==> src/rtl/dds_voice_pkg.sv <==
// dds_voice_pkg: shared field addresses, enums, LFSR constants and saturation helper
package dds_voice_pkg;
  localparam logic [2:0] FLD_INCR  = 3'd0;
  localparam logic [2:0] FLD_VOL   = 3'd1;
  localparam logic [2:0] FLD_WAVE  = 3'd2;
  localparam logic [2:0] FLD_DECAY = 3'd3;
  localparam logic [2:0] FLD_KEY   = 3'd4;
  localparam logic [2:0] FLD_CTRL  = 3'd7;
  typedef enum logic [1:0] {W_SQUARE, W_SAW, W_TRI, W_NOISE} wave_e;
  typedef enum logic [2:0] {S_IDLE, S_ACC, S_SHAPE, S_SCALE, S_OUT} state_e;
  localparam logic [15:0] LFSR_SEED = 16'hACE1;
  localparam logic [15:0] LFSR_TAPS = 16'hB400;
  function automatic logic signed [31:0] saturate(input logic signed [31:0] x, input int w);
    logic signed [31:0] hi, lo;
    hi = (32'sd1 <<< (w - 1)) - 32'sd1;
    lo = -hi - 32'sd1;
    return x > hi ? hi : x < lo ? lo : x;
  endfunction
endpackage

==> src/rtl/dds_wave_shaper.sv <==
// dds_wave_shaper: phase to signed 16-bit sample for square/saw/triangle/noise
module dds_wave_shaper
  import dds_voice_pkg::*;
(
  input  logic        clk_in,
  input  logic        reset_in,
  input  logic [15:0] phase,
  input  logic [1:0]  wave,
  input  logic        adv,
  output logic [15:0] sample
);
  logic [15:0] lfsr, tri_w;
  always_comb begin
    tri_w = phase[15] ? ~{phase[14:0], 1'b0} : {phase[14:0], 1'b0};
    sample = wave == W_SQUARE ? (phase[15] ? 16'h8001 : 16'h7FFF) :
             wave == W_SAW    ? phase ^ 16'h8000 :
             wave == W_TRI    ? tri_w ^ 16'h8000 : lfsr;
  end
  always_ff @(posedge clk_in or posedge reset_in)
    if (reset_in) lfsr <= LFSR_SEED;
    else if (adv && wave == W_NOISE) lfsr <= {1'b0, lfsr[15:1]} ^ (lfsr[0] ? LFSR_TAPS : 16'h0);
endmodule

==> src/rtl/dds_voice_engine.sv <==
// dds_voice_engine: NUM_CH-voice DDS with envelopes, per-frame sequencer and saturating mixer
module dds_voice_engine
  import dds_voice_pkg::*;
#(
  parameter int NUM_CH = 4,
  parameter int ACC_W  = 16,
  parameter int OUT_W  = 16,
  parameter int ADDR_W = 6
) (
  input  logic              clk_in,
  input  logic              reset_in,
  input  logic              sample_tick_in,
  input  logic [15:0]       data_in,
  input  logic [ADDR_W-1:0] addr_in,
  input  logic              data_valid_in,
  output logic [OUT_W-1:0]  data_out,
  output logic              data_valid_out,
  output logic              busy_out,
  output logic              overrun_out
);
  localparam int CH_W  = NUM_CH > 1 ? $clog2(NUM_CH) : 1;
  localparam int MIX_W = OUT_W + 4;
  state_e state, state_n;
  logic [CH_W-1:0] ch, wch;
  logic [ACC_W-1:0] acc [NUM_CH];
  logic [ACC_W-1:0] incr [NUM_CH];
  logic [7:0] vol [NUM_CH];
  logic [7:0] decay [NUM_CH];
  logic [7:0] env [NUM_CH];
  logic [1:0] wave [NUM_CH];
  logic [NUM_CH-1:0] gate, clr_pend;
  logic signed [MIX_W-1:0] mix;
  logic signed [24:0] prod;
  logic [15:0] shp, samp;
  logic [2:0] fld;
  logic wr, last;
  assign fld  = addr_in[5:3];
  assign wch  = addr_in[CH_W-1:0];
  assign wr   = data_valid_in && int'(addr_in[2:0]) < NUM_CH;
  assign last = ch == CH_W'(NUM_CH - 1);
  assign prod = $signed(samp) * $signed({1'b0, env[ch]});
  dds_wave_shaper u_shaper (
    .clk_in   (clk_in),
    .reset_in (reset_in),
    .phase    (acc[ch][ACC_W-1 -: 16]),
    .wave     (wave[ch]),
    .adv      (state == S_SHAPE),
    .sample   (shp)
  );
  always_ff @(posedge clk_in or posedge reset_in)
    if (reset_in) state <= S_IDLE;
    else state <= state_n;
  always_comb
    state_n = state == S_IDLE  ? (sample_tick_in ? S_ACC : S_IDLE) :
              state == S_ACC   ? S_SHAPE :
              state == S_SHAPE ? S_SCALE :
              state == S_SCALE ? (last ? S_OUT : S_ACC) : S_IDLE;
  always_ff @(posedge clk_in or posedge reset_in)
    if (reset_in) begin
      ch <= '0;
      mix <= '0;
      samp <= '0;
      data_out <= '0;
      data_valid_out <= 1'b0;
      busy_out <= 1'b0;
      overrun_out <= 1'b0;
      gate <= '0;
      clr_pend <= '0;
      for (int i = 0; i < NUM_CH; i++) begin
        acc[i] <= '0;
        incr[i] <= '0;
        vol[i] <= '0;
        decay[i] <= '0;
        env[i] <= '0;
        wave[i] <= '0;
      end
    end else begin
      data_valid_out <= state == S_OUT;
      if (state == S_IDLE && sample_tick_in) begin
        ch <= '0;
        mix <= '0;
        busy_out <= 1'b1;
      end
      if (data_valid_in && fld == FLD_CTRL && data_in[0]) overrun_out <= 1'b0;
      if (sample_tick_in && busy_out) overrun_out <= 1'b1;
      if (state == S_SHAPE) samp <= shp;
      if (state == S_SCALE) begin
        mix <= mix + MIX_W'(prod >>> 8);
        ch <= last ? ch : ch + 1'b1;
        env[ch] <= gate[ch] ? vol[ch] : env[ch] > decay[ch] ? env[ch] - decay[ch] : 8'd0;
      end
      if (state == S_OUT) begin
        data_out <= OUT_W'(saturate(32'(mix >>> (16 - OUT_W)), OUT_W));
        busy_out <= 1'b0;
      end
      clr_pend <= '0;
      for (int i = 0; i < NUM_CH; i++)
        if (clr_pend[i]) acc[i] <= '0;
      if (state == S_ACC) acc[ch] <= acc[ch] + incr[ch];
      if (wr) begin
        if (fld == FLD_INCR) incr[wch] <= ACC_W'(data_in);
        if (fld == FLD_VOL) vol[wch] <= data_in[7:0];
        if (fld == FLD_WAVE) wave[wch] <= data_in[1:0];
        if (fld == FLD_DECAY) decay[wch] <= data_in[7:0];
        if (fld == FLD_KEY && data_in[0]) begin
          env[wch] <= vol[wch];
          gate[wch] <= 1'b1;
          if (state == S_ACC && ch == wch) clr_pend[wch] <= 1'b1;
          else acc[wch] <= '0;
        end else if (fld == FLD_KEY && data_in[1]) gate[wch] <= 1'b0;
      end
    end
endmodule
==> config.mk <==
export PLATFORM = asap7
export DESIGN_NAME = dds_voice_engine
export DESIGN_NICKNAME = d
export VERILOG_FILES = /design/src/rtl/dds_voice_pkg.sv /design/src/rtl/dds_wave_shaper.sv /design/src/rtl/dds_voice_engine.sv
export SDC_FILE = /design/constraint.sdc
export NUM_CORES = 1
export LEC_CHECK = 0
export ABC_AREA = 1
export BUFFER_PORTS_ARGS = -buffer_cell BUFx2_ASAP7_75t_R
export CORE_ASPECT_RATIO = 0.8
export CORE_MARGIN = 1
export CORE_UTILIZATION = 32
export CORNER = BC
export CTS_CLUSTER_DIAMETER = 5
export DETAILED_ROUTE_END_ITERATION = 8
export PLACE_DENSITY = 0.5
export SYNTH_ARGS = -nofsm -noshare
export SYNTH_HDL_FRONTEND = slang
export SYNTH_SLANG_ARGS = --single-unit
==> constraint.sdc <==
# times in ps, capacitances in fF
create_clock -name clk_in -period 1923 [get_ports clk_in]
set_clock_uncertainty 20 [all_clocks]
set_input_delay 480.75 -clock clk_in [delete_from_list [all_inputs] [get_ports clk_in]]
set_output_delay 480.75 -clock clk_in [all_outputs]
set_load 2 [all_outputs]
==> flow_metrics.env, run 1 <==
export IMPL_status="completed"
export IMPL_cts_resized=0
export IMPL_rsz0062_at_grt="false"
export IMPL_fin_crit_sh_pct=45.4
export IMPL_grt_ovfl_total=0
export IMPL_clk_pin_slew_ps=9
export IMPL_synthFlopType="DFFASRHQNx1"
export IMPL_syn_area_um2=356
export IMPL_grt_start_max_net_pins=91
export IMPL_synth_compound_area_share_pct=26.0
export IMPL_synth_most_common_cell="INVx1"
export IMPL_holdPathStages=1
export IMPL_firstDrtPassIters=4
export IMPL_crit_required_ps=1961
export IMPL_cts_root_buf="BUFx8"
export IMPL_yosysTopAreaCell="DFFASRHQNx1"
export IMPL_core_area_um2=1110
export IMPL_ios=45
export IMPL_startpoint_type="register"
export IMPL_wl_per_cell_um=2.58
export IMPL_synth_seq_cells=316
export IMPL_rows=110
export IMPL_yosys_area_share_simple_pct=19.1
export IMPL_dieHeight_um=31.8
export IMPL_clockBufferDepth=3
export IMPL_crit_fanout=33
export IMPL_r2r_start="ch[1]"
export IMPL_clock_sinks=316
export IMPL_numCtsBuffers=68
export IMPL_place_gp_congestion=0.570
export IMPL_synth_commonest_cells="584 x INVx1, 353 x AO21x1, 316 x DFFASRHQNx1"
export IMPL_htreeDepth=3
export IMPL_min_period_ps=872
export IMPL_fin_setup_tns_ps=0
export IMPL_slew_headroom_pct=16.6
export IMPL_fin_nets=3278
export IMPL_antenna_cells=0
export IMPL_synthToLayoutAreaGrowth_pct=12.4
export IMPL_maxCapViolations=0
export IMPL_vias=25702
export IMPL_cts_setup_buffers=0
export IMPL_synth_fa_ha_area_share_pct=5.60
export IMPL_holdBufCountCts=0
export IMPL_hold_end="env[19]"
export IMPL_cp_end_kind="register"
export IMPL_synth_comb_area_leader="compound AO/OA/AOI/OAI gates"
export IMPL_syn_inst=2856
export IMPL_drive_gt1_share_pct=18.6
export IMPL_grt_pass1_vias=22632
export IMPL_hp_start="vol[19]"
export IMPL_grt_total_usage_pct=8.71
export IMPL_setup_violations=0
export IMPL_drc_errors=0
export IMPL_ys_warn_count=1
export IMPL_dieArea_um2=1250
export IMPL_post_route_util_pct=36.2
export IMPL_start_util_pct=32.2
export IMPL_dpl_hpwl_mm=6.50
export IMPL_die_w_um=39.3
export IMPL_synth_top_area_share_pct=33.7
export IMPL_critPathKind="register to register"
export IMPL_synth_area_per_cell_um2=0.125
export IMPL_hold_path_class="register to register"
export IMPL_netlist_top_cells_area="DFFASRHQNx1 34%, AO21x1 8.7%, NOR2x1 7.4%"
export IMPL_drv_slew=0
export IMPL_synthArstFlopShare_pct=100
export IMPL_grt_pass1_wl_mm=13.5
export IMPL_via_per_inst=7.37
export IMPL_worst_r2r_endpoint="mix[18]"
export IMPL_yosysSeqAreaShare_pct=33.7
export IMPL_cp_arrival_ps=910
export IMPL_rrSetupSlack_ps=1051
export IMPL_yosysUniqueCellTypes=42
export IMPL_finalHoldViolCount=0
export IMPL_reg2reg_depth=25
export IMPL_cts_tree="done"
export IMPL_routed_wl_mm=8.98
export IMPL_max_freq_ghz=1.15
export IMPL_portBuffers=44
export IMPL_synth_xor_area_share_pct=5.19
export IMPL_drt_iter0_markers=592
export IMPL_drtAntennaViolNets=0
export IMPL_worstSkewPairLatency_ps=79
export IMPL_tightest_slew_ps=267
[how the worst max path moves through the flow]
| stage | end | slack (ps) | startpoint |
|---|---|---|---|
| floorplan | u_shaper.lfsr[0] | 599 | reset_in |
| global placement | mix[18] | 1072 | ch[1] |
| detailed placement | mix[18] | 1059 | ch[1] |
| CTS | mix[18] | 1057 | ch[1] |
| global route | mix[18] | 1011 | ch[1] |
| finish | mix[18] | 1051 | ch[1] |
[metrics by stage]
stage / setup slack, ps / instances / hold WS (ps) / cell area, um^2
CTS: 1057 / 3486 / 7.21 / 400
finish: 1051 / 3486 / 8.48 / 400
floorplan: 599 / 3171 / 16.4 / 369
detailed placement: 1059 / 3363 / 17.6 / 371
global route: 1011 / 3486 / 10.6 / 400
global placement: 1072 / 3363 / 17.7 / 371
[logic make-up (layout without fill, tap and decap cells)]
kind of cell | after synthesis | in the layout
AOI/OAI and AO/OA | 853 | 853
xor gates and xnor gates | 115 | 115
adders and majority gates | 99 | 99
buffers and inverters | 732 | 771
DFF | 316 | 316
other | 1 | 316
and+or+nand+nor | 740 | 740
[flip-flops by register name, summed over array words and instances, names as in the netlist]
signal          count
samp               16
clr_pend            4
busy_out            1
gate                4
vol                32
data_out           16
overrun_out         1
u_shaper.lfsr      16
mix                20
wave                8
env                32
acc                64
incr               64
ch                  2
state               3
data_valid_out      1
decay              32
[final cells by class]
class	count	area, um^2
flip-flops and latches	316	120
tie cells	316	13.8
repair buffers	54	4.14
well taps	276	8.05
fillers	5545	705
multi-input cells	1807	199
inverters	594	26.3
clock buffers	98	25.9
clock inverters	25	3.19
[layer usage]
metal,track usage (%),up-vias,part of all wire [%],wire [um]
M1,-,9272,-,-
M2,23.9,14951,46,4130
M3,15.6,1324,44,3930
M4,2.01,151,8.2,738
M5,1.44,4,2.1,187
M6,0,0,0.011,1
M7,0,-,0,0
[critical path: stages, from the launching register on]
cell	delay, ps
DFFASRHQNx1	107
NOR2x2	76
AOI22x1	40
NAND2x1	45
AND2x2	37
AO22x1	42
FAx1	72
INVx1	41
FAx1	40
INVx1	16
FAx1	48
XOR2x2	42
AND3x1	29
INVx1	14
AOI21x1	16
NAND2x1	10
OAI21x1	20
NAND2x1	15
AOI21x1	20
NOR2x2	21
NAND2x2	13
NOR2x1	11
NAND3x1	12
NAND2x1	10
AND2x2	17
OAI21x1	8
[layout by cell type (no fill, tap or decap), types with 48 or more instances in the layout]
cell and n:
AOI21x1 103, OAI21x1 121, DFFASRHQNx1 316, BUFx2 53, AND2x2 160, XOR2x2 91, NOR2x1 299, OA211x2 48
AO21x1 353, AO221x1 50, BUFx16f 63, NAND2x1 149, AND3x1 70, AO22x1 53, INVx1 583, TIEHIx1 316
FAx1 95
Power of run 1 is not shown: default switching activity piles up to over one toggle a cycle in this logic, so the estimate is an artifact.
==> inputs of run 2 (changes only) <==
--- a/config.mk
+++ b/config.mk
@@ -5,7 +5,7 @@
 export SDC_FILE = /design/constraint.sdc
 export NUM_CORES = 1
 export LEC_CHECK = 0
-export ABC_AREA = 1
+export ABC_AREA = 0
 export BUFFER_PORTS_ARGS = -buffer_cell BUFx2_ASAP7_75t_R
 export CORE_ASPECT_RATIO = 0.8
 export CORE_MARGIN = 1
==> constraint.sdc (replaced) <==
# times in ps, capacitances in fF
create_clock -name clk_in -period 880 [get_ports clk_in]
set_clock_uncertainty 20 [all_clocks]
set_input_delay 220 -clock clk_in [delete_from_list [all_inputs] [get_ports clk_in]]
set_output_delay 220 -clock clk_in [all_outputs]
set_load 2 [all_outputs]
==> run 2 against run 1 <==
Compared with the run above: fmax rose by 2.5%; first-iteration DRC count rose by 0.34%; die area rose by 0.92%; via count fell by 1.9%; setup slack got worse by 1000 ps; hold slack improved by 9.6 ps; register-to-register slack got worse by 1000 ps.
==> flow_metrics.env, run 2 <==
export IMPL_min_period_ps=851
export IMPL_drive_gt1_share_pct=30.9
export IMPL_synth_commonest_cells="340 x INVx1, 316 x DFFASRHQNx1, 296 x NAND2x1"
export IMPL_finalHoldViolCount=0
export IMPL_setup_violations=0
export IMPL_crit_required_ps=923
export IMPL_cpMostUsedCell="FAx1"
export IMPL_status="completed"
export IMPL_synth_seq_cells=316
export IMPL_cts_tree="done"
export IMPL_wl_per_cell_um=2.58
export IMPL_htreeDepth=2
export IMPL_post_route_util_pct=36.2
export IMPL_ys_warn_count=1
export IMPL_hp_start="data_out[13]"
export IMPL_dieHeight_um=32.0
export IMPL_multi_input_area_um2=211
export IMPL_firstDrtPassIters=3
export IMPL_final_common_cell="INVx1"
export IMPL_cp_arrival_ps=894
export IMPL_via_per_inst=7.46
export IMPL_synthArstFlopShare_pct=100
export IMPL_antenna_cells=0
export IMPL_synthFlopType="DFFASRHQNx1"
export IMPL_final_cell_mix="337 x INVx1, 316 x DFFASRHQNx1, 316 x TIEHIx1"
export IMPL_max_freq_ghz=1.18
export IMPL_crit_slowest_cell="FAx1"
export IMPL_yosysSeqAreaShare_pct=33.3
export IMPL_grt_total_usage_pct=8.20
export IMPL_place_gp_congestion=0.575
export IMPL_yosysTopAreaCell="DFFASRHQNx1"
export IMPL_clock_sinks=316
export IMPL_hold_path_class="register to register"
export IMPL_synth_most_common_cell="INVx1"
export IMPL_fin_nets=3171
export IMPL_synth_top_area_share_pct=33.3
export IMPL_grt_pass1_vias=22217
export IMPL_routed_wl_mm=8.71
export IMPL_slew_headroom_pct=16.5
export IMPL_drtAntennaViolNets=0
export IMPL_portBuffers=44
export IMPL_yosysUniqueCellTypes=51
export IMPL_regArea_um2=120
export IMPL_reg_top3="acc x64, incr x64"
export IMPL_synth_area_per_cell_um2=0.130
export IMPL_core_area_um2=1110
export IMPL_synthToLayoutAreaGrowth_pct=12.0
export IMPL_grt_start_max_net_pins=95
export IMPL_cp_end_kind="register"
export IMPL_vias=25201
export IMPL_clk_pin_slew_ps=9
export IMPL_worstSkewPairLatency_ps=83
export IMPL_ios=45
export IMPL_rows=110
export IMPL_syn_area_um2=359
export IMPL_startpoint="ch[0]"
export IMPL_startpoint_type="register"
export IMPL_r2r_start="ch[0]"
export IMPL_dpl_hpwl_mm=6.10
export IMPL_grt_ovfl_total=0
export IMPL_cp_slowest_stage_delay_ps=57
export IMPL_syn_inst=2764
export IMPL_drc_errors=0
export IMPL_fin_crit_sh_pct=96.7
export IMPL_netlist_top_cells_area="DFFASRHQNx1 33%, NAND2x1 7.2%, OA21x2 6.4%"
export IMPL_rsz0062_at_grt="false"
export IMPL_die_w_um=39.5
export IMPL_cts_root_buf="BUFx8"
export IMPL_drv_slew=0
export IMPL_drt_iter0_markers=594
export IMPL_start_util_pct=32.3
export IMPL_fillers=5444
export IMPL_grt_pass1_wl_mm=13.2
export IMPL_maxCapViolations=0
export IMPL_tightest_slew_ps=267
export IMPL_critPathKind="register to register"
export IMPL_numCtsBuffers=61
export IMPL_crit_fanout=15
export IMPL_fin_setup_tns_ps=0
export IMPL_clockBufferDepth=3
export IMPL_dieArea_um2=1260
[run 2: cell count changes after synthesis, sizes merged, moves of 98 or more]
cell   before  now
INV       594  342
NOR2      313  184
OR3         0   98
AO21      353  204
NAND2     157  296
OA21       47  226
[run 2: what timing repair did]
item	4_1_cts	5_1_grt
hold buffers	0	0
setup endpoints to repair	0	4
resized for setup	0	3
setup buffers	0	4
[run 2: cell families after synthesis]
family | count (synthesis) | synth area share, %
flip-flops | 316 | 33.3
XOR/XNOR | 143 | 6.41
AO/OA/AOI/OAI | 728 | 22.4
AND/OR/NAND/NOR | 914 | 22.7
buffers and inverters | 516 | 7.87
other | 1 | 0.0122
adder cells (fa/ha/maj) | 146 | 7.26
[run 2: area by class of cell]
type	count	area share (%)
clock inverter	27	0.855
clock buffer	89	6.00
multi-input combinational	1931	52.5
inverter	342	3.76
sequential	316	29.8
tap	276	2.00
timing repair buffer	82	1.68
tie	316	3.44
[run 2: through the flow]
step                      setup WS [ps]  std cells  hold WS [ps]  cell area (um^2)
final                              29.1       3379          18.1               402
after CTS                          13.7       3375          18.2               402
after floorplan                    1.83       3079          16.7               373
after global routing               3.89       3379          19.2               402
after global placement             14.4       3259          17.7               374
after detailed placement           15.8       3259          18.1               374
[run 2: metal layers]
layer / routed length, um / GRT usage (%)
M7: 0 / 0
M6: 0 / 0
M5: 151 / 1.16
M4: 612 / 1.77
M3: 3870 / 14.8
M2: 4070 / 22.6
[run 2: worst paths after layout]
check,end,slack (ps),depth (start not counted)
min in group asynchronous,acc[50],141,2
max in group asynchronous,decay[0],526,3
min,data_out[13],18,1
max,mix[19],29,32
max reg2reg,mix[19],29,32
min reg2reg,data_out[13],18,1
[run 2: critical path, delay by kind of cell, from the launching register on]
kind / cells / cell delay [ps]
AOI/OAI and AO/OA: 9 / 185
xor gates and xnor gates: 3 / 75
adders and majority gates: 5 / 196
buffers and inverters: 4 / 64
DFF: 1 / 44
and+or+nand+nor: 11 / 235
Power of run 2 is left out for the same reason.
==> inputs of run 3 (changes only) <==
--- a/config.mk
+++ b/config.mk
@@ -7,12 +7,14 @@
 export LEC_CHECK = 0
 export ABC_AREA = 0
 export BUFFER_PORTS_ARGS = -buffer_cell BUFx2_ASAP7_75t_R
+export CAP_MARGIN = 15
 export CORE_ASPECT_RATIO = 0.8
 export CORE_MARGIN = 1
 export CORE_UTILIZATION = 32
 export CORNER = BC
 export CTS_CLUSTER_DIAMETER = 5
 export DETAILED_ROUTE_END_ITERATION = 8
+export MAX_ROUTING_LAYER = M5
 export PLACE_DENSITY = 0.5
 export SYNTH_ARGS = -nofsm -noshare
 export SYNTH_HDL_FRONTEND = slang
==> run 3 against run 2 <==
Compared with the run above: via count is 0.89% lower; flip-flop and latch count is the same; first-iteration DRC count is 21% higher; core utilization about the same; hold slack worse by 0.093 ps; wire length fell by 0.68%; critical endpoint unchanged; highest routed layer unchanged.
==> flow_metrics.env, run 3 (same netlist as run 2, synthesis figures left out) <==
export IMPL_status="completed"
export IMPL_grt_pass1_vias=21991
export IMPL_r2r_start="ch[1]"
export IMPL_place_gp_congestion=0.629
export IMPL_hold_path_class="register to register"
export IMPL_setup_violations=0
export IMPL_clock_sinks=316
export IMPL_maxCapViolations=0
export IMPL_grtUsagem4_pct=1.70
export IMPL_clk_pin_slew_ps=9
export IMPL_vias=24976
export IMPL_final_common_cell="INVx1"
export IMPL_grt_total_usage_pct=10.5
export IMPL_rows=110
export IMPL_worstSkewPairLatency_ps=83
export IMPL_crit_slowest_cell="DFFASRHQNx1"
export IMPL_drc_errors=0
export IMPL_htreeDepth=2
export IMPL_portBuffers=44
export IMPL_regArea_um2=120
export IMPL_slew_headroom_pct=29.0
export IMPL_startpoint_type="register"
export IMPL_final_cell_mix="337 x INVx1, 316 x DFFASRHQNx1, 316 x TIEHIx1"
export IMPL_max_freq_ghz=1.19
export IMPL_cp_slowest_stage_delay_ps=52
export IMPL_die_w_um=39.5
export IMPL_cts_tree="done"
export IMPL_cp_arrival_ps=886
export IMPL_fin_setup_tns_ps=0
export IMPL_post_route_util_pct=36.2
export IMPL_min_period_ps=842
export IMPL_tightest_slew_ps=227
export IMPL_drt_iter0_markers=717
export IMPL_clockBufferDepth=3
export IMPL_finalHoldViolCount=0
export IMPL_start_util_pct=32.3
export IMPL_multi_input_area_um2=211
export IMPL_fillers=5503
export IMPL_numCtsBuffers=61
export IMPL_dieArea_um2=1260
export IMPL_m2_usage_pct=22.4
export IMPL_dieHeight_um=32.0
export IMPL_drive_gt1_share_pct=30.9
export IMPL_core_area_um2=1110
export IMPL_cp_top_family="simple AND/OR/NAND/NOR gates"
export IMPL_cp_end_kind="register"
export IMPL_drv_slew=0
export IMPL_cts_root_buf="BUFx8"
export IMPL_via_per_inst=7.39
export IMPL_cpMostUsedCell="FAx1"
export IMPL_grt_pass1_wl_mm=13.0
export IMPL_startpoint="ch[1]"
export IMPL_gr_usage_m3_pct=14.7
export IMPL_reg_top3="acc x64, incr x64"
export IMPL_fin_nets=3174
export IMPL_rsz0062_at_grt="false"
export IMPL_grt_ovfl_total=0
export IMPL_crit_buf_inv=4
export IMPL_antenna_cells=0
export IMPL_rrSetupSlack_ps=38
export IMPL_synthToLayoutAreaGrowth_pct=12.1
export IMPL_endpoint="mix[19]"
export IMPL_dpl_hpwl_mm=6.09
export IMPL_worst_r2r_endpoint="mix[19]"
export IMPL_drtAntennaViolNets=0
export IMPL_grt_start_max_net_pins=93
export IMPL_dp_slack_ps=12.9
export IMPL_ios=45
export IMPL_busiest_layer="M2"
export IMPL_reg2reg_depth=32
export IMPL_fin_ws_ps=37.7
export IMPL_wl_per_cell_um=2.56
export IMPL_critPathKind="register to register"
export IMPL_crit_cells=32
export IMPL_crit_required_ps=924
export IMPL_crit_fanout=13
export IMPL_fin_crit_sh_pct=95.7
export IMPL_firstDrtPassIters=4
export IMPL_routed_wl_mm=8.65
-- run 3: cell types whose count changed in the layout (fill, tap and decap cells not counted), sizes merged --
cell,change
BUF,-5
INV,-1
CKINVDC,+6
-- run 3: worst reg2reg max path, delay by kind of cell, from the launching register on --
family	cells	stage delay [ps]
XOR/XNOR	3	75
flip-flops	1	52
AO/OA/AOI/OAI	9	203
buffers and inverters	4	74
AND/OR/NAND/NOR	11	230
adder cells (fa/ha/maj)	5	172
-- run 3: what timing repair did --
item / CTS / global route
hold buffers: 0 / 0
gates resized for setup: 0 / 4
endpoints found under the setup margin: 0 / 5
setup buffers: 0 / 6
-- run 3: worst min path at each step --
stage	startpoint	end	slack, ps	cells past startpoint
after floorplan	gate[1]	gate[1]	17	1
after global placement	data_out[13]	data_out[13]	18	1
after detailed placement	data_out[11]	data_out[11]	18	1
after CTS	data_out[11]	data_out[11]	18	1
after global routing	data_out[13]	data_out[13]	19	1
final	data_out[10]	data_out[10]	18	1
-- run 3: metal layers --
layer	vias up	routed length, um	share of wire (%)
M7	-	0	0
M5	0	129	1.5
M2	14654	4070	47
M1	9190	-	-
M6	0	0	0
M3	1028	3860	45
M4	104	588	6.8
-- run 3: area by class of cell --
type,count,area share (%)
Inverter,342,3.76
Clock buffer,81,5.57
Multi-Input combinational cell,1931,52.4
Tap cell,276,2.00
Clock inverter,32,1.25
Sequential cell,316,29.7
Tie cell,316,3.43
Timing Repair Buffer,85,1.81
-- run 3: stage by stage --
step           instances  hold WS [ps]  area, um^2
6_report            3379          18.0         403
5_1_grt             3379          19.1         403
4_1_cts             3372          18.4         402
3_5_place_dp        3259          18.2         374
3_3_place_gp        3259          17.7         374
2_1_floorplan       3079          16.7         373
Power of run 3 is left out for the same reason.
